[config.mk]
export PLATFORM = ihp-sg13g2
export DESIGN_NAME = ondra_ps2_keymatrix
export DESIGN_NICKNAME = d
export VERILOG_FILES = /design/src/rtl/ondra_ps2_keymatrix.sv
export SDC_FILE = /design/constraint.sdc
export NUM_CORES = 1
export LEC_CHECK = 0
export BUFFER_PORTS_ARGS = -buffer_cell sg13g2_buf_2
export CAP_MARGIN = 20
export CORE_MARGIN = 24
export CORE_UTILIZATION = 40
export CTS_BUF_LIST = sg13g2_buf_16
export CTS_CLUSTER_SIZE = 6
export DETAILED_ROUTE_END_ITERATION = 6
export GPL_ROUTABILITY_DRIVEN = 0
export SYNTH_ARGS = -nofsm -noshare
export SYNTH_HDL_FRONTEND = slang
export SYNTH_SLANG_ARGS = --single-unit
[constraint.sdc]
create_clock -name clk_sys -period 2.52 [get_ports clk_sys]
set_clock_uncertainty 0.15 [all_clocks]
set_input_delay 0.126 -clock clk_sys [delete_from_list [all_inputs] [get_ports clk_sys]]
set_output_delay 0.126 -clock clk_sys [all_outputs]
set_load 0.03 [all_outputs]
[src/rtl/ondra_ps2_keymatrix.sv]
`default_nettype none
// ============================================================================
//  Module      : ondra_ps2_keymatrix
//  Description : PS/2 key events -> Ondra SPO186 10x5 keyboard matrix, with
//                joystick merge on column 9 and Ctrl+Alt+Del soft reset.
//  Revision    : 1.0  initial release
// ============================================================================
module ondra_ps2_keymatrix #(
  parameter int NCOLS = 10,
  parameter int NROWS = 5
) (
  input  logic             clk_sys,
  input  logic             reset,
  input  logic [10:0]      ps2_key,
  input  logic [NROWS-1:0] joy,
  input  logic [3:0]       kb_col_sel,
  output logic [NROWS-1:0] kb_data,
  output logic             soft_reset_req,
  output logic [5:0]       keys_down
);

  localparam int         JOY_COL  = 9;
  localparam logic [5:0] MAX_KEYS = 6'd50;

  // Returns {valid, col[3:0], row[2:0]} for an {extended, scancode} pair.
  function automatic logic [7:0] keymap(input logic ext, input logic [7:0] code);
    logic [7:0] m;
    m = 8'h00;
    case ({ext, code})
      9'h01C: m = {1'b1, 4'd0, 3'd0};  // A
      9'h01B: m = {1'b1, 4'd0, 3'd1};  // S
      9'h023: m = {1'b1, 4'd0, 3'd2};  // D
      9'h02B: m = {1'b1, 4'd0, 3'd3};  // F
      9'h034: m = {1'b1, 4'd0, 3'd4};  // G
      9'h016: m = {1'b1, 4'd1, 3'd0};  // 1
      9'h01E: m = {1'b1, 4'd1, 3'd1};  // 2
      9'h026: m = {1'b1, 4'd1, 3'd2};  // 3
      9'h025: m = {1'b1, 4'd1, 3'd3};  // 4
      9'h02E: m = {1'b1, 4'd1, 3'd4};  // 5
      9'h015: m = {1'b1, 4'd2, 3'd0};  // Q
      9'h01D: m = {1'b1, 4'd2, 3'd1};  // W
      9'h024: m = {1'b1, 4'd2, 3'd2};  // E
      9'h02D: m = {1'b1, 4'd2, 3'd3};  // R
      9'h02C: m = {1'b1, 4'd2, 3'd4};  // T
      9'h045: m = {1'b1, 4'd3, 3'd0};  // 0
      9'h046: m = {1'b1, 4'd3, 3'd1};  // 9
      9'h03E: m = {1'b1, 4'd3, 3'd2};  // 8
      9'h03D: m = {1'b1, 4'd3, 3'd3};  // 7
      9'h036: m = {1'b1, 4'd3, 3'd4};  // 6
      9'h04D: m = {1'b1, 4'd4, 3'd0};  // P
      9'h044: m = {1'b1, 4'd4, 3'd1};  // O
      9'h043: m = {1'b1, 4'd4, 3'd2};  // I
      9'h03C: m = {1'b1, 4'd4, 3'd3};  // U
      9'h035: m = {1'b1, 4'd4, 3'd4};  // Y
      9'h04B: m = {1'b1, 4'd5, 3'd0};  // L
      9'h042: m = {1'b1, 4'd5, 3'd1};  // K
      9'h03B: m = {1'b1, 4'd5, 3'd2};  // J
      9'h033: m = {1'b1, 4'd5, 3'd3};  // H
      9'h066: m = {1'b1, 4'd5, 3'd4};  // Backspace
      9'h03A: m = {1'b1, 4'd6, 3'd0};  // M
      9'h031: m = {1'b1, 4'd6, 3'd1};  // N
      9'h032: m = {1'b1, 4'd6, 3'd2};  // B
      9'h175: m = {1'b1, 4'd6, 3'd3};  // Up arrow
      9'h02A: m = {1'b1, 4'd6, 3'd4};  // V
      9'h012: m = {1'b1, 4'd7, 3'd0};  // Left Shift
      9'h059: m = {1'b1, 4'd7, 3'd0};  // Right Shift
      9'h01A: m = {1'b1, 4'd7, 3'd1};  // Z
      9'h022: m = {1'b1, 4'd7, 3'd2};  // X
      9'h021: m = {1'b1, 4'd7, 3'd3};  // C
      9'h172: m = {1'b1, 4'd7, 3'd4};  // Down arrow
      9'h16B: m = {1'b1, 4'd8, 3'd0};  // Left arrow
      9'h174: m = {1'b1, 4'd8, 3'd1};  // Right arrow
      9'h029: m = {1'b1, 4'd8, 3'd2};  // Space
      9'h041: m = {1'b1, 4'd8, 3'd3};  // Comma
      9'h05A: m = {1'b1, 4'd8, 3'd4};  // Enter
      9'h076: m = {1'b1, 4'd9, 3'd0};  // Esc
      9'h00D: m = {1'b1, 4'd9, 3'd1};  // Tab
      9'h058: m = {1'b1, 4'd9, 3'd2};  // Caps Lock
      9'h04E: m = {1'b1, 4'd9, 3'd3};  // Minus
      9'h049: m = {1'b1, 4'd9, 3'd4};  // Period
      default: m = 8'h00;
    endcase
    return m;
  endfunction

  // Stage 0: strobe edge detect and event capture
  logic       strobe_ref_q, strobe_ref_d;
  logic       ev0_vld_q, ev0_vld_d;
  logic [9:0] ev0_key_q, ev0_key_d;

  // Stage 1: registered keymap lookup
  logic       ev1_vld_q, ev1_vld_d;
  logic       ev1_pressed_q, ev1_pressed_d;
  logic       ev1_ext_q, ev1_ext_d;
  logic [7:0] ev1_code_q, ev1_code_d;
  logic       map_vld_q, map_vld_d;
  logic [3:0] map_col_q, map_col_d;
  logic [2:0] map_row_q, map_row_d;
  logic [7:0] map_ent;

  // Stage 2: matrix, key count, modifiers
  logic [NCOLS-1:0][NROWS-1:0] matrix_q, matrix_d;
  logic [5:0]                  keys_down_q, keys_down_d;
  logic                        ctrl_l_q, ctrl_l_d, ctrl_r_q, ctrl_r_d;
  logic                        alt_l_q, alt_l_d, alt_r_q, alt_r_d;
  logic                        soft_reset_q, soft_reset_d;
  logic                        hit, old_bit;

  // Read path
  logic [NROWS-1:0] kb_data_q, kb_data_d;
  logic [NROWS-1:0] rd_bits;
  logic             rd_in_range;

  always_comb begin
    strobe_ref_d = ps2_key[10];
    ev0_vld_d    = (ps2_key[10] != strobe_ref_q);
    ev0_key_d    = ev0_vld_d ? ps2_key[9:0] : ev0_key_q;
  end

  always_comb begin
    map_ent       = keymap(ev0_key_q[8], ev0_key_q[7:0]);
    ev1_vld_d     = ev0_vld_q;
    ev1_pressed_d = ev0_key_q[9];
    ev1_ext_d     = ev0_key_q[8];
    ev1_code_d    = ev0_key_q[7:0];
    map_vld_d     = ev0_vld_q & map_ent[7];
    map_col_d     = map_ent[6:3];
    map_row_d     = map_ent[2:0];
  end

  always_comb begin
    matrix_d = matrix_q;
    hit      = 1'b0;
    old_bit  = 1'b0;
    for (int c = 0; c < NCOLS; c++) begin
      for (int r = 0; r < NROWS; r++) begin
        if (map_vld_q && (map_col_q == 4'(c)) && (map_row_q == 3'(r))) begin
          hit            = 1'b1;
          old_bit        = matrix_q[c][r];
          matrix_d[c][r] = ev1_pressed_q;
        end
      end
    end
    // Only a real bit transition moves the counter; repeats are no-ops.
    keys_down_d = keys_down_q;
    if (hit && (old_bit != ev1_pressed_q)) begin
      if (ev1_pressed_q) begin
        if (keys_down_q < MAX_KEYS) keys_down_d = keys_down_q + 6'd1;
      end else if (keys_down_q != 6'd0) begin
        keys_down_d = keys_down_q - 6'd1;
      end
    end
  end

  // Left and right modifiers tracked separately so releasing one side
  // does not drop the state while the other side is still held.
  always_comb begin
    ctrl_l_d     = ctrl_l_q;
    ctrl_r_d     = ctrl_r_q;
    alt_l_d      = alt_l_q;
    alt_r_d      = alt_r_q;
    soft_reset_d = 1'b0;
    if (ev1_vld_q) begin
      if (ev1_code_q == 8'h14) begin
        if (ev1_ext_q) ctrl_r_d = ev1_pressed_q;
        else           ctrl_l_d = ev1_pressed_q;
      end
      if (ev1_code_q == 8'h11) begin
        if (ev1_ext_q) alt_r_d = ev1_pressed_q;
        else           alt_l_d = ev1_pressed_q;
      end
      if (ev1_ext_q && (ev1_code_q == 8'h71) && ev1_pressed_q &&
          (ctrl_l_q || ctrl_r_q) && (alt_l_q || alt_r_q)) begin
        soft_reset_d = 1'b1;
      end
    end
  end

  always_comb begin
    rd_bits     = '0;
    rd_in_range = 1'b0;
    for (int c = 0; c < NCOLS; c++) begin
      if (kb_col_sel == 4'(c)) begin
        rd_in_range = 1'b1;
        rd_bits     = matrix_q[c];
        if (c == JOY_COL) rd_bits = rd_bits | joy;
      end
    end
    kb_data_d = rd_in_range ? ~rd_bits : '1;
  end

  always_ff @(posedge clk_sys) begin
    if (reset) begin
      strobe_ref_q  <= ps2_key[10];
      ev0_vld_q     <= 1'b0;
      ev0_key_q     <= '0;
      ev1_vld_q     <= 1'b0;
      ev1_pressed_q <= 1'b0;
      ev1_ext_q     <= 1'b0;
      ev1_code_q    <= '0;
      map_vld_q     <= 1'b0;
      map_col_q     <= '0;
      map_row_q     <= '0;
      matrix_q      <= '0;
      keys_down_q   <= '0;
      ctrl_l_q      <= 1'b0;
      ctrl_r_q      <= 1'b0;
      alt_l_q       <= 1'b0;
      alt_r_q       <= 1'b0;
      soft_reset_q  <= 1'b0;
      kb_data_q     <= '1;
    end else begin
      strobe_ref_q  <= strobe_ref_d;
      ev0_vld_q     <= ev0_vld_d;
      ev0_key_q     <= ev0_key_d;
      ev1_vld_q     <= ev1_vld_d;
      ev1_pressed_q <= ev1_pressed_d;
      ev1_ext_q     <= ev1_ext_d;
      ev1_code_q    <= ev1_code_d;
      map_vld_q     <= map_vld_d;
      map_col_q     <= map_col_d;
      map_row_q     <= map_row_d;
      matrix_q      <= matrix_d;
      keys_down_q   <= keys_down_d;
      ctrl_l_q      <= ctrl_l_d;
      ctrl_r_q      <= ctrl_r_d;
      alt_l_q       <= alt_l_d;
      alt_r_q       <= alt_r_d;
      soft_reset_q  <= soft_reset_d;
      kb_data_q     <= kb_data_d;
    end
  end

  assign kb_data        = kb_data_q;
  assign soft_reset_req = soft_reset_q;
  assign keys_down      = keys_down_q;

endmodule
`default_nettype wire

==> results of run 1 <==
[cell usage in the layout (no fill, tap or decap), types with 5 or more instances in the layout]
master	count
sg13g2_tiehi	97
sg13g2_nand3b_1	13
sg13g2_buf_16	17
sg13g2_nor4_1	9
sg13g2_a22oi_1	24
sg13g2_nand3_1	80
sg13g2_inv_1	44
sg13g2_a221oi_1	6
sg13g2_nor2b_1	21
sg13g2_or2_1	11
sg13g2_nor2_1	76
sg13g2_nand2_1	39
sg13g2_dlygate4sd3_1	13
sg13g2_nor4_2	7
sg13g2_nand4_1	10
sg13g2_o21ai_1	92
sg13g2_buf_1	75
sg13g2_mux2_1	32
sg13g2_and2_1	21
sg13g2_a21o_1	6
sg13g2_nor3_1	29
sg13g2_a21oi_1	85
sg13g2_nand2b_1	21
sg13g2_and4_1	6
sg13g2_nor2_2	5
sg13g2_dfrbpq_1	97
sg13g2_buf_2	34
[routing by layer]
metal   routed length [µm]  share of wire  global-route usage
Metal3               11920           0.44              0.1159
Metal5                  25        0.00093                   0
Metal2               13500           0.50              0.1836
Metal4                1555          0.058           0.0006296
[power breakdown]
group	switching (mW)	internal, mW
logic	0.236	0.129
clock network	0.480	0.991
registers	0.0226	2.13
total	0.739	3.25
[logic make-up after synthesis]
group,after synthesis
other cells,1
flops,97
xor+xnor,1
simple gates,372
buf+inv,103
mux,36
compound gates,216
[what timing repair did]
action,4_1_cts,5_1_grt
hold endpoints to repair,16,0
hold buffers,13,0
gates resized for setup,0,0
[final cells by class]
class	count	area share
clock buffers	17	0.05561
tie cells	97	0.05077
repair buffers	122	0.07681
flip-flops and latches	97	0.3427
clock inverters	15	0.005889
multi-input cells	625	0.4555
inverters	31	0.01269
[critical path: stages, from the launching register on]
cell and delay (ns):
sg13g2_dfrbpq_1 0.22, sg13g2_buf_1 0.15, sg13g2_nor3_2 0.27, sg13g2_a21oi_1 0.13
sg13g2_o21ai_1 0.23, sg13g2_a21oi_2 0.12, sg13g2_nor2_2 0.11, sg13g2_buf_1 0.18
sg13g2_nor2_1 0.08, sg13g2_mux2_1 0.14, sg13g2_mux2_1 0.14
[worst max path at each step]
stage / cells past startpoint / slack, ns / to
after floorplan: 10 / 0.84 / keys_down[2]
after global placement: 10 / 0.55 / keys_down[1]
after detailed placement: 10 / 0.51 / keys_down[4]
after CTS: 10 / 0.50 / keys_down[4]
after global routing: 10 / 0.36 / keys_down[4]
final: 10 / 0.48 / keys_down[4]
[registers in the layout, indices dropped and copies added (netlist names), 3 cells and up]
register    cells
ev1_code_q      8
ev0_key_q      10
map_row_q       3
kb_data         5
map_col_q       4
matrix_q       50
keys_down       6
==> impl_results.rst, run 1 <==
.. list-table::
   :header-rows: 1

   * - Metric
     - Value
   * - Run status
     - finished, violations left
   * - Violations in the final reports
     - fanout limit
   * - Antenna viol nets, final
     - 0
   * - Critical path launch point
     - map_row_q[1]
   * - Vias in the first global route
     - 6430
   * - Die Ht
     - 221.9 µm
   * - Relative slew slack
     - 0.8324
   * - Fraction of synthesized cell area in xor and xnor cells
     - 0.001200
   * - Flops & latches, synth
     - 97
   * - Setup repair after global routing missed its margin
     - false
   * - Initial antenna violation count
     - 0
   * - Crit Path Class
     - reg -> reg
   * - Footprint of the flip-flops and latches
     - 4752 µm²
   * - Simple-gate share of the synthesized area
     - 0.2889
   * - Max cap viols
     - 0
   * - Design Power
     - 3.986 mW
   * - Highest achievable clock rate
     - 0.4914 GHz
   * - Worst-case hold slack
     - 0.03867 ns
   * - Dpl cells
     - 959
   * - Area delta synth->final
     - 14.62%
   * - Slew at the pin with the worst max-slew slack
     - 0.4204 ns
   * - Reg-to-reg critical path endpoint
     - keys_down[4]
   * - Die outline area
     - 49240 µm²
   * - Count of pins over their slew limit
     - 0
   * - Final Routed Wirelength
     - 27.00 mm
   * - Net count of the finished layout
     - 1013
   * - IO Port Bufs
     - 33
   * - Main combinational cell family by area after synthesis
     - simple AND/OR/NAND/NOR gates
   * - Static leakage
     - 1035 nW
   * - Post-synthesis compound-gate area fraction
     - 0.1714
   * - Multiplexer share of the synthesized area
     - 0.06060
   * - Final core utilization
     - 0.4691
   * - Post-CTS Setup Repair Bufs
     - 0
   * - Register area share after synthesis
     - 0.3929
   * - Cell type contributing the most total cell area after synthesis
     - sg13g2_dfrbpq_1
   * - I/O pin count
     - 34
   * - Worst-case hold path end point
     - kb_data[2]
   * - Crit start category
     - flop
   * - Power per standard cell area
     - 287.4 nW/µm²
   * - Most used flip-flop cell after synthesis
     - sg13g2_dfrbpq_1
   * - Pin count of the biggest net entering global routing
     - 17
   * - Final period utilization
     - 0.8076
   * - Synth Instances
     - 826
   * - Endpoint arrival time on the critical path
     - 1.99 ns
   * - Area of the core
     - just under 30000 µm²
   * - Library cell with the highest instance count after synthesis
     - sg13g2_dfrbpq_1
   * - Required time reported for the critical path endpoint
     - 2.47 ns
   * - Post-route cell area
     - 13870 µm²
   * - First-iteration detailed-routing DRC count
     - slightly below 400
   * - Number of placement rows
     - 45
   * - Number of failing setup endpoints in the final timing report
     - 0
   * - Reg2reg setup slack
     - 0.48 ns
   * - Proportion of layout cells with a drive suffix above 1
     - 0.08566
   * - Max-fanout violation count
     - 1
   * - Total congestion overflow after global routing
     - 0
   * - Number of inserted diodes
     - 0
   * - Average instance area after synthesis
     - between 10 and 15 µm²
   * - Filler instances
     - 1807
   * - Total iterations of the first detailed-routing run
     - 4
   * - Maximum level of the CTS H-tree
     - 4
   * - Post-detailed-placement half-perimeter wirelength
     - 20.80 mm
   * - Synth unique cells
     - 46
   * - Buffer levels on the longest clock path
     - 2
   * - Fin. Hold Viols
     - 0
   * - Dpl cell area
     - 12800 µm²
   * - Number of sinks driven by the clock tree
     - 97
   * - Hold Path Depth
     - 4
   * - Nature of the critical path endpoint
     - flop
   * - Post-synthesis cell area
     - 12100 µm²
   * - Number of buffers created by CTS
     - 17
   * - Tapcell Cnt
     - 0
   * - Pre-CTS WS
     - 0.5143 ns
   * - Setup slack after layout
     - 0.4849 ns
   * - Area taken by multi-input logic gates
     - 6316 µm²
   * - Clk slew on worst S/H paths
     - 0.03 ns
   * - Startpoint of the worst hold path
     - joy[2]
   * - Synthesis Warnings
     - 1
   * - Worst R2R Path Depth
     - 10
   * - Wire length of the first global-routing pass
     - 41.83 mm
   * - Clock latency of the later-clocked register in the worst-skew pair
     - about 0.22 ns
   * - Total Neg Setup Slack
     - 0 ns
   * - Worst ir drop on vdd
     - about 11 mV
   * - Detailed-route vias per instance
     - 6.586
   * - Area contributors post-synth
     - sg13g2_dfrbpq_1 (39%), sg13g2_o21ai_1 (6.9%), sg13g2_a21oi_1 (6.4%)
   * - Total routing usage reported by global routing
     - 0.07322
   * - Number of design rule violations left after detail routing
     - 0
   * - R2R Path Start
     - map_row_q[1]
   * - Post-DR wirelength/cell
     - 26.89 µm
   * - Count of placed standard cells in the final layout, fillers left out
     - approximately 1.0k
   * - Min Clock Period, post-route
     - approximately 2.0 ns
   * - Die extent in x
     - 221.9 µm
   * - Vias
     - 6612
   * - Starting density of the core
     - 0.4093
   * - Proportion of netlist area held by the largest area contributor
     - 0.3929
   * - TritonCTS clock tree
     - built
   * - Top fanout value on the critical path
     - 8
   * - Top cells by count, synth
     - sg13g2_dfrbpq_1 (97), sg13g2_o21ai_1 (92), sg13g2_a21oi_1 (85)
   * - CTS root buffer
     - sg13g2_buf_16
   * - Hold Path Class
     - in -> reg
Note: power is estimated with default switching activity, not from simulation.
==> inputs of run 2 (changes only) <==
--- a/config.mk
+++ b/config.mk
@@ -5,6 +5,7 @@
 export SDC_FILE = /design/constraint.sdc
 export NUM_CORES = 1
 export LEC_CHECK = 0
+export ABC_AREA = 1
 export BUFFER_PORTS_ARGS = -buffer_cell sg13g2_buf_2
 export CAP_MARGIN = 20
 export CORE_MARGIN = 24
==> constraint.sdc (replaced) <==
create_clock -name clk_sys -period 1.9 [get_ports clk_sys]
set_clock_uncertainty 0.15 [all_clocks]
set_input_delay 0.095 -clock clk_sys [delete_from_list [all_inputs] [get_ports clk_sys]]
set_output_delay 0.095 -clock clk_sys [all_outputs]
set_load 0.03 [all_outputs]
==> impl_results.rst, run 2 <==
.. list-table::
   :header-rows: 1

   * - Metric
     - Value
   * - Filler instances
     - 1613 (-11%)
   * - Final Routed Wirelength
     - 24.08 mm (-11%)
   * - Static leakage
     - 911.6 nW (-12%)
   * - Setup repair after global routing missed its margin
     - true
   * - First-iteration detailed-routing DRC count
     - 474 (+22%)
   * - Starting density of the core
     - 0.4115 (+0.002251)
   * - I/O pin count
     - 34 (unchanged)
   * - Top fanout value on the critical path
     - 8 (unchanged)
   * - Min Clock Period, post-route
     - 1.787 ns (-0.2485 ns)
   * - Required time reported for the critical path endpoint
     - 1.86 ns (-0.61 ns)
   * - Count of placed standard cells in the final layout, fillers left out
     - 1068 (+6.4%)
   * - Worst R2R Path Depth
     - 17 (+7)
   * - Slew at the pin with the worst max-slew slack
     - 0.4416 ns (+0.02128 ns)
   * - Area contributors post-synth
     - sg13g2_dfrbpq_1 (43%), sg13g2_nand2_1 (7.2%), sg13g2_nor2_1 (6.8%)
   * - Design Power
     - 5.099 mW (+28%)
   * - CTS root buffer
     - sg13g2_buf_16
   * - Final core utilization
     - 0.5002 (+0.03108)
   * - Clk slew on worst S/H paths
     - 0.03 ns (about the same)
   * - Number of flip-flops in the largest register
     - 50 (unchanged)
   * - Library cell contributing the largest single delay on the critical path
     - sg13g2_dfrbpq_1
   * - Pre-CTS WS
     - -0.07208 ns (-0.5864 ns)
   * - Final period utilization
     - 0.9403 (+0.1327)
   * - Synth Instances
     - 849 (+2.8%)
   * - Most common cell after layout, fill and taps aside
     - sg13g2_inv_1
   * - Tapcell Cnt
     - 0 (unchanged)
   * - Hold Path Class
     - in -> reg
   * - Footprint of the flip-flops and latches
     - 4759 µm² (+0.15%)
   * - Endpoint arrival time on the critical path
     - 1.74 ns (-0.25 ns)
   * - Library cell with the highest instance count after synthesis
     - sg13g2_nand2_1
   * - Vias
     - 6175 (-6.6%)
   * - Cell type contributing the most total cell area after synthesis
     - sg13g2_dfrbpq_1
   * - Maximum level of the CTS H-tree
     - 4 (unchanged)
   * - Wire length of the first global-routing pass
     - 37.57 mm (-10%)
   * - Synth unique cells
     - 35 (-24%)
   * - Post-route cell area
     - 13580 µm² (-2.1%)
   * - Pin count of the biggest net entering global routing
     - 17 (unchanged)
   * - Crit start category
     - flop
   * - Top cells by count, synth
     - sg13g2_nand2_1 (111), sg13g2_inv_1 (106), sg13g2_nor2_1 (104)
   * - Number of sinks driven by the clock tree
     - 97 (unchanged)
   * - IO Port Bufs
     - 33 (unchanged)
   * - Most used flip-flop cell after synthesis
     - sg13g2_dfrbpq_1
   * - Register area share after synthesis
     - 0.4253 (+0.03247)
   * - Series of cell instances along the critical path
     - inv_2 > nor2_2 > nand2_2 > inv_8 > nand2_2 > nor2_1 > nor2_1 > nand2_1 > nor2_1 > nand2_2 > nor2_2 > nand3_1 > buf_1 > inv_1 > nor2_2 > nand2_1 > nor2b_2
   * - Antenna viol nets, final
     - 0 (unchanged)
   * - Setup slack after layout
     - 0.1135 ns (-0.3715 ns)
   * - Crit Path Class
     - reg -> reg
   * - Vias in the first global route
     - 6023 (-6.3%)
   * - Hold Path Depth
     - 5 (+1)
   * - Highest achievable clock rate
     - 0.5597 GHz (+14%)
   * - Violations in the final reports
     - fanout limit
   * - Die outline area
     - 46280 µm² (-6.0%)
   * - Run status
     - finished, violations left
   * - Number of inserted diodes
     - 0 (unchanged)
   * - Worst ir drop on vdd
     - 23.32 mV (+110%)
   * - Critical Path Max Stage Delay
     - 0.24 ns (-0.03 ns)
   * - Area delta synth->final
     - 21.55%
   * - Number of placement rows
     - 43 (-4.4%)
   * - Die extent in x
     - 215.1 µm (-3.1%)
   * - Highest-count cells in the layout ignoring fill and taps
     - sg13g2_inv_1 (120), sg13g2_nand2_1 (109), sg13g2_nor2_1 (101)
   * - Total routing usage reported by global routing
     - 0.07053 (-0.002688)
   * - Initial antenna violation count
     - 0 (unchanged)
   * - Area of the core
     - 27150 µm² (-8.1%)
   * - Register bank with the most flops
     - matrix_q
   * - Post-detailed-placement half-perimeter wirelength
     - 19.17 mm (-7.8%)
   * - Number of design rule violations left after detail routing
     - 0 (unchanged)
   * - Max cap viols
     - 0 (unchanged)
   * - Number of failing setup endpoints in the final timing report
     - 0 (unchanged)
   * - Net count of the finished layout
     - 1077 (+6.3%)
   * - Flops & latches, synth
     - 97 (unchanged)
   * - Clock latency of the later-clocked register in the worst-skew pair
     - 0.22 ns (about the same)
   * - Post-synthesis cell area
     - 11170 µm² (-7.6%)
   * - Die Ht
     - 215.1 µm (-3.1%)
   * - Power per standard cell area
     - 375.4 nW/µm² (+31%)
   * - Average instance area after synthesis
     - 13.16 µm² (-10%)
   * - Total iterations of the first detailed-routing run
     - 4 (unchanged)
   * - Number of buffers created by CTS
     - 17 (unchanged)
   * - Total congestion overflow after global routing
     - 0 (unchanged)
   * - Post-DR wirelength/cell
     - 22.54 µm (-16%)
   * - Fin. Hold Viols
     - 0 (unchanged)
   * - Proportion of layout cells with a drive suffix above 1
     - 0.1404 (+0.05479)
   * - Area taken by multi-input logic gates
     - 5434 µm² (-14%)
   * - TritonCTS clock tree
     - built
   * - Detailed-route vias per instance
     - 5.782 (-12%)
   * - Dpl cells
     - 1013 (+5.6%)
   * - Relative slew slack
     - 0.8239 (-0.008487)
   * - Proportion of netlist area held by the largest area contributor
     - 0.4253 (+0.03247)
   * - Count of pins over their slew limit
     - 0 (unchanged)
   * - Nature of the critical path endpoint
     - flop
   * - Biggest regs
     - matrix_q x50, ev0_key_q x10, ev1_code_q x8
   * - Dpl cell area
     - 12370 µm² (-3.3%)
   * - Synthesis Warnings
     - 1 (unchanged)
   * - Buffer levels on the longest clock path
     - 2 (unchanged)
   * - Max-fanout violation count
     - 1 (unchanged)
run 2: changes by cell type after synthesis, moves of 28 or more:
cell / previous run / this run
sg13g2_inv_1: 29 / 106
sg13g2_nand2_1: 39 / 111
sg13g2_nor3_1: 29 / 78
sg13g2_o21ai_1: 92 / 49
sg13g2_nand3_1: 80 / 45
sg13g2_mux2_1: 32 / 0
sg13g2_nor2_1: 76 / 104
run 2: kinds of logic (layout without fill, tap and decap cells):
group,after synthesis,after routing,synth area share
XOR/XNOR,9,9,0.01169
flip-flops,97,97,0.4253
AO/OA/AOI/OAI,147,147,0.1260
buffers and inverters,152,275,0.09094
AND/OR/NAND/NOR,443,443,0.3454
other,1,97,0.0006496
run 2: power by group:
part	total, mW	internal (mW)	switching, mW
Sequential	2.84	2.81	0.0298
Combinational	0.298	0.0943	0.203
Clock	1.96	1.31	0.644
Total	5.10	4.22	0.877
run 2: timing repair:
item / 4_1_cts / 5_1_grt
setup endpoints to repair: 5 / 8
setup buffers: 1 / 9
hold buffers: 13 / 0
pin swaps: 0 / 6
hold endpoints to repair: 16 / 0
gates resized for setup: 0 / 15
run 2: critical path, delay by kind of cell (launching register included):
family / cells / cell delay, ns
flops: 1 / 0.24
buf+inv: 4 / 0.25
simple gates: 13 / 1.05
run 2: cell type report:
class / instances / area share
clock buffers: 17 / 0.05678
clock inverters: 15 / 0.006012
inverters: 119 / 0.05063
multi-input cells: 599 / 0.4001
flip-flops and latches: 97 / 0.3504
tie cells: 97 / 0.05184
repair buffers: 124 / 0.08417
run 2: per-layer routing:
layer / up-vias / wire length (µm) / GRT usage
Metal1: 3205 / - / -
Metal2: 2757 / 11800 / 0.1700
Metal3: 211 / 11040 / 0.1156
Metal4: 2 / 1227 / 0.002511
Metal5: - / 2 / 0
run 2: worst paths after layout:
check	startpoint	to	slack (ns)
setup / recovery	map_row_q[0]	keys_down[1]	0.11
hold / removal	joy[4]	kb_data[4]	0.06
setup reg to reg	map_row_q[0]	keys_down[1]	0.11
hold reg to reg	ev0_vld_q	ev1_vld_q	0.12
run 2: metrics by stage:
| stage | TNS (ns) | hold WS (ns) |
|---|---|---|
| finish | 0 | 0.05699 |
| global route | -0.004912 | 0.04257 |
| detailed placement | -0.2240 | 0.04833 |
| global placement | -0.05108 | 0.04880 |
| CTS | 0 | 0.01223 |
| floorplan | 0 | -0.02277 |
==> inputs of run 3 (changes only) <==
--- a/config.mk
+++ b/config.mk
@@ -14,6 +14,7 @@
 export CTS_CLUSTER_SIZE = 6
 export DETAILED_ROUTE_END_ITERATION = 6
 export GPL_ROUTABILITY_DRIVEN = 0
+export PLACE_DENSITY_LB_ADDON = 0.05
 export SYNTH_ARGS = -nofsm -noshare
 export SYNTH_HDL_FRONTEND = slang
 export SYNTH_SLANG_ARGS = --single-unit
==> impl_results.rst, run 3 (synthesis gave the netlist of run 2 again) <==
.. list-table::
   :header-rows: 1

   * - Metric
     - Value
   * - Run status
     - finished, violations left
   * - Violations in the final reports
     - fanout limit
   * - Starting density of the core
     - 0.4115 (unchanged)
   * - Antenna viol nets, final
     - 0 (unchanged)
   * - Relative slew slack
     - 0.8024 (-0.02147)
   * - Highest-count cells in the layout ignoring fill and taps
     - sg13g2_inv_1 (120), sg13g2_nand2_1 (108), sg13g2_nor2_1 (99)
   * - Final period utilization
     - 0.9553 (+0.01504)
   * - Tapcell Cnt
     - 0 (unchanged)
   * - Vias in the first global route
     - 6064 (+0.68%)
   * - IO Port Bufs
     - 33 (unchanged)
   * - Reg-to-reg critical path endpoint
     - keys_down[4]
   * - Initial antenna violation count
     - 0 (unchanged)
   * - Crit Path Class
     - reg -> reg
   * - Area delta synth->final
     - 21.47% (about the same)
   * - Proportion of layout cells with a drive suffix above 1
     - 0.1415 (+0.001069)
   * - Max cap viols
     - 0 (unchanged)
   * - Buffer levels on the longest clock path
     - 2 (unchanged)
   * - Worst R2R Path Depth
     - 19 (+2)
   * - Hold Path Class
     - in -> reg
   * - Total routing usage reported by global routing
     - 0.07438 (+0.003842)
   * - Static leakage
     - 904.4 nW (-0.78%)
   * - Maximum level of the CTS H-tree
     - 4 (unchanged)
   * - Number of buffers created by CTS
     - 17 (unchanged)
   * - Area of the core
     - 27150 µm² (unchanged)
   * - Clk slew on worst S/H paths
     - 0.02 ns (about the same)
   * - Reg2reg setup slack
     - 0.08 ns (-0.03 ns)
   * - Post-detailed-placement half-perimeter wirelength
     - 19.86 mm (+3.6%)
   * - Series of cell instances along the critical path
     - inv_2 > nand3_1 > buf_4 > nor2_2 > buf_2 > nand2_1 > nor2_1 > nor2_2 > nand2_1 > nor2_1 > nand2_2 > nor2_2 > nand2_2 > nand2_2 > nand3_1 > buf_8 > nand2b_2 > nand2_2 > nor2b_2
   * - Register bank with the most flops
     - matrix_q
   * - Critical Path Max Stage Delay
     - 0.21 ns (-0.03 ns)
   * - Post-DR wirelength/cell
     - 23.62 µm (+4.8%)
   * - Max-fanout violation count
     - 1 (unchanged)
   * - First-iteration detailed-routing DRC count
     - 368 (-22%)
   * - Worst ir drop on vdd
     - 10.30 mV (-56%)
   * - Most common cell after layout, fill and taps aside
     - sg13g2_inv_1
   * - Fin. Hold Viols
     - 0 (unchanged)
   * - Endpoint arrival time on the critical path
     - 1.76 ns (+0.02 ns)
   * - Final core utilization
     - 0.4999 (about the same)
   * - Final Routed Wirelength
     - 25.20 mm (+4.7%)
   * - Dpl cell area
     - 12350 µm² (-0.21%)
   * - Clock latency of the later-clocked register in the worst-skew pair
     - 0.22 ns (about the same)
   * - TritonCTS clock tree
     - built
   * - Number of inserted diodes
     - 0 (unchanged)
   * - Number of sinks driven by the clock tree
     - 97 (unchanged)
   * - Pin count of the biggest net entering global routing
     - 17 (unchanged)
   * - Biggest regs
     - matrix_q x50, ev0_key_q x10, ev1_code_q x8
   * - Post-route cell area
     - 13570 µm² (about the same)
   * - Vias
     - 6129 (-0.74%)
   * - Total congestion overflow after global routing
     - 0 (unchanged)
   * - Net count of the finished layout
     - 1076 (-0.093%)
   * - Die outline area
     - 46280 µm² (unchanged)
   * - Required time reported for the critical path endpoint
     - 1.85 ns (about the same)
   * - Critical path launch point
     - map_col_q[1]
   * - I/O pin count
     - 34 (unchanged)
   * - Cell repeated most along the worst path
     - sg13g2_nand2_2
   * - Number of design rule violations left after detail routing
     - 0 (unchanged)
   * - Crit start category
     - flop
   * - Number of failing setup endpoints in the final timing report
     - 0 (unchanged)
   * - Detailed-route vias per instance
     - 5.744 (-0.65%)
   * - Die Ht
     - 215.1 µm (unchanged)
   * - Total iterations of the first detailed-routing run
     - 5 (+1)
   * - Count of pins over their slew limit
     - 0 (unchanged)
   * - Design Power
     - 5.100 mW (about the same)
   * - R2R Path Start
     - map_col_q[1]
   * - Number of flip-flops in the largest register
     - 50 (unchanged)
   * - Wire length of the first global-routing pass
     - 38.79 mm (+3.3%)
   * - Number of placement rows
     - 43 (unchanged)
   * - Nature of the critical path endpoint
     - flop
   * - Die extent in x
     - 215.1 µm (unchanged)
   * - Library cell contributing the largest single delay on the critical path
     - sg13g2_dfrbpq_2
   * - Top fanout value on the critical path
     - 6 (-2)
   * - Highest achievable clock rate
     - 0.5509 GHz (-1.6%)
   * - Slew at the pin with the worst max-slew slack
     - 0.4955 ns (+0.05384 ns)
   * - Worst-case hold slack
     - 0.05115 ns (-0.005832 ns)
   * - Power per standard cell area
     - 375.8 nW/µm² (about the same)
   * - Min Clock Period, post-route
     - 1.815 ns (+0.02857 ns)
   * - CTS root buffer
     - sg13g2_buf_16
   * - Critical path destination
     - keys_down[4]
-- run 3: routing by layer --
layer   wire length [µm]  track usage  vias up
Metal2             13140       0.1850     2748
Metal5                23            0        -
Metal4              1094     0.002993       12
Metal3             10940       0.1172      163
Metal1                 -            -     3206
-- run 3: worst max-delay path: cells and delay by family, from the launching register on --
family	cells	cell delay [ns]
AND/OR/NAND/NOR	15	0.94
flip-flops	1	0.21
buffers and inverters	4	0.38
-- run 3: through the flow --
step                setup slack [ns]  cells  setup TNS [ns]
detailed placement           0.02792   1009               0
CTS                         0.007869   1054               0
global placement             0.04017   1009               0
global route                -0.04200   1067         -0.1684
floorplan                     0.3924    945               0
finish                       0.08490   1067               0
-- run 3: repair_timing --
| item | CTS | global route |
|---|---|---|
| endpoints found under the hold margin | 16 | 0 |
| hold buffers | 13 | 0 |
| gates resized for setup | 0 | 17 |
| setup endpoints to repair | 0 | 13 |
| setup buffers | 0 | 14 |
-- run 3: worst min path at each step --
stage / from / endpoint / depth (start not counted)
6_report: joy[4] / kb_data[4] / 5
5_1_grt: joy[4] / kb_data[4] / 5
4_1_cts: joy[4] / kb_data[4] / 5
3_3_place_gp: ps2_key[10] / strobe_ref_q / 1
2_1_floorplan: ps2_key[10] / strobe_ref_q / 0
3_5_place_dp: ps2_key[10] / strobe_ref_q / 1
-- run 3: report_power, final --
part	internal [mW]	switching [mW]
Sequential	2.81	0.0277
Combinational	0.0953	0.210
Clock	1.31	0.640
-- run 3: final cells by class --
type / count / area [µm²]
clock inverter: 15 / 81.65
fill: 1658 / 13580
timing repair buffer: 123 / 1136
multi-input combinational: 599 / 5434
clock buffer: 17 / 771.1
tie: 97 / 704.0
inverter: 119 / 687.7
sequential: 97 / 4757
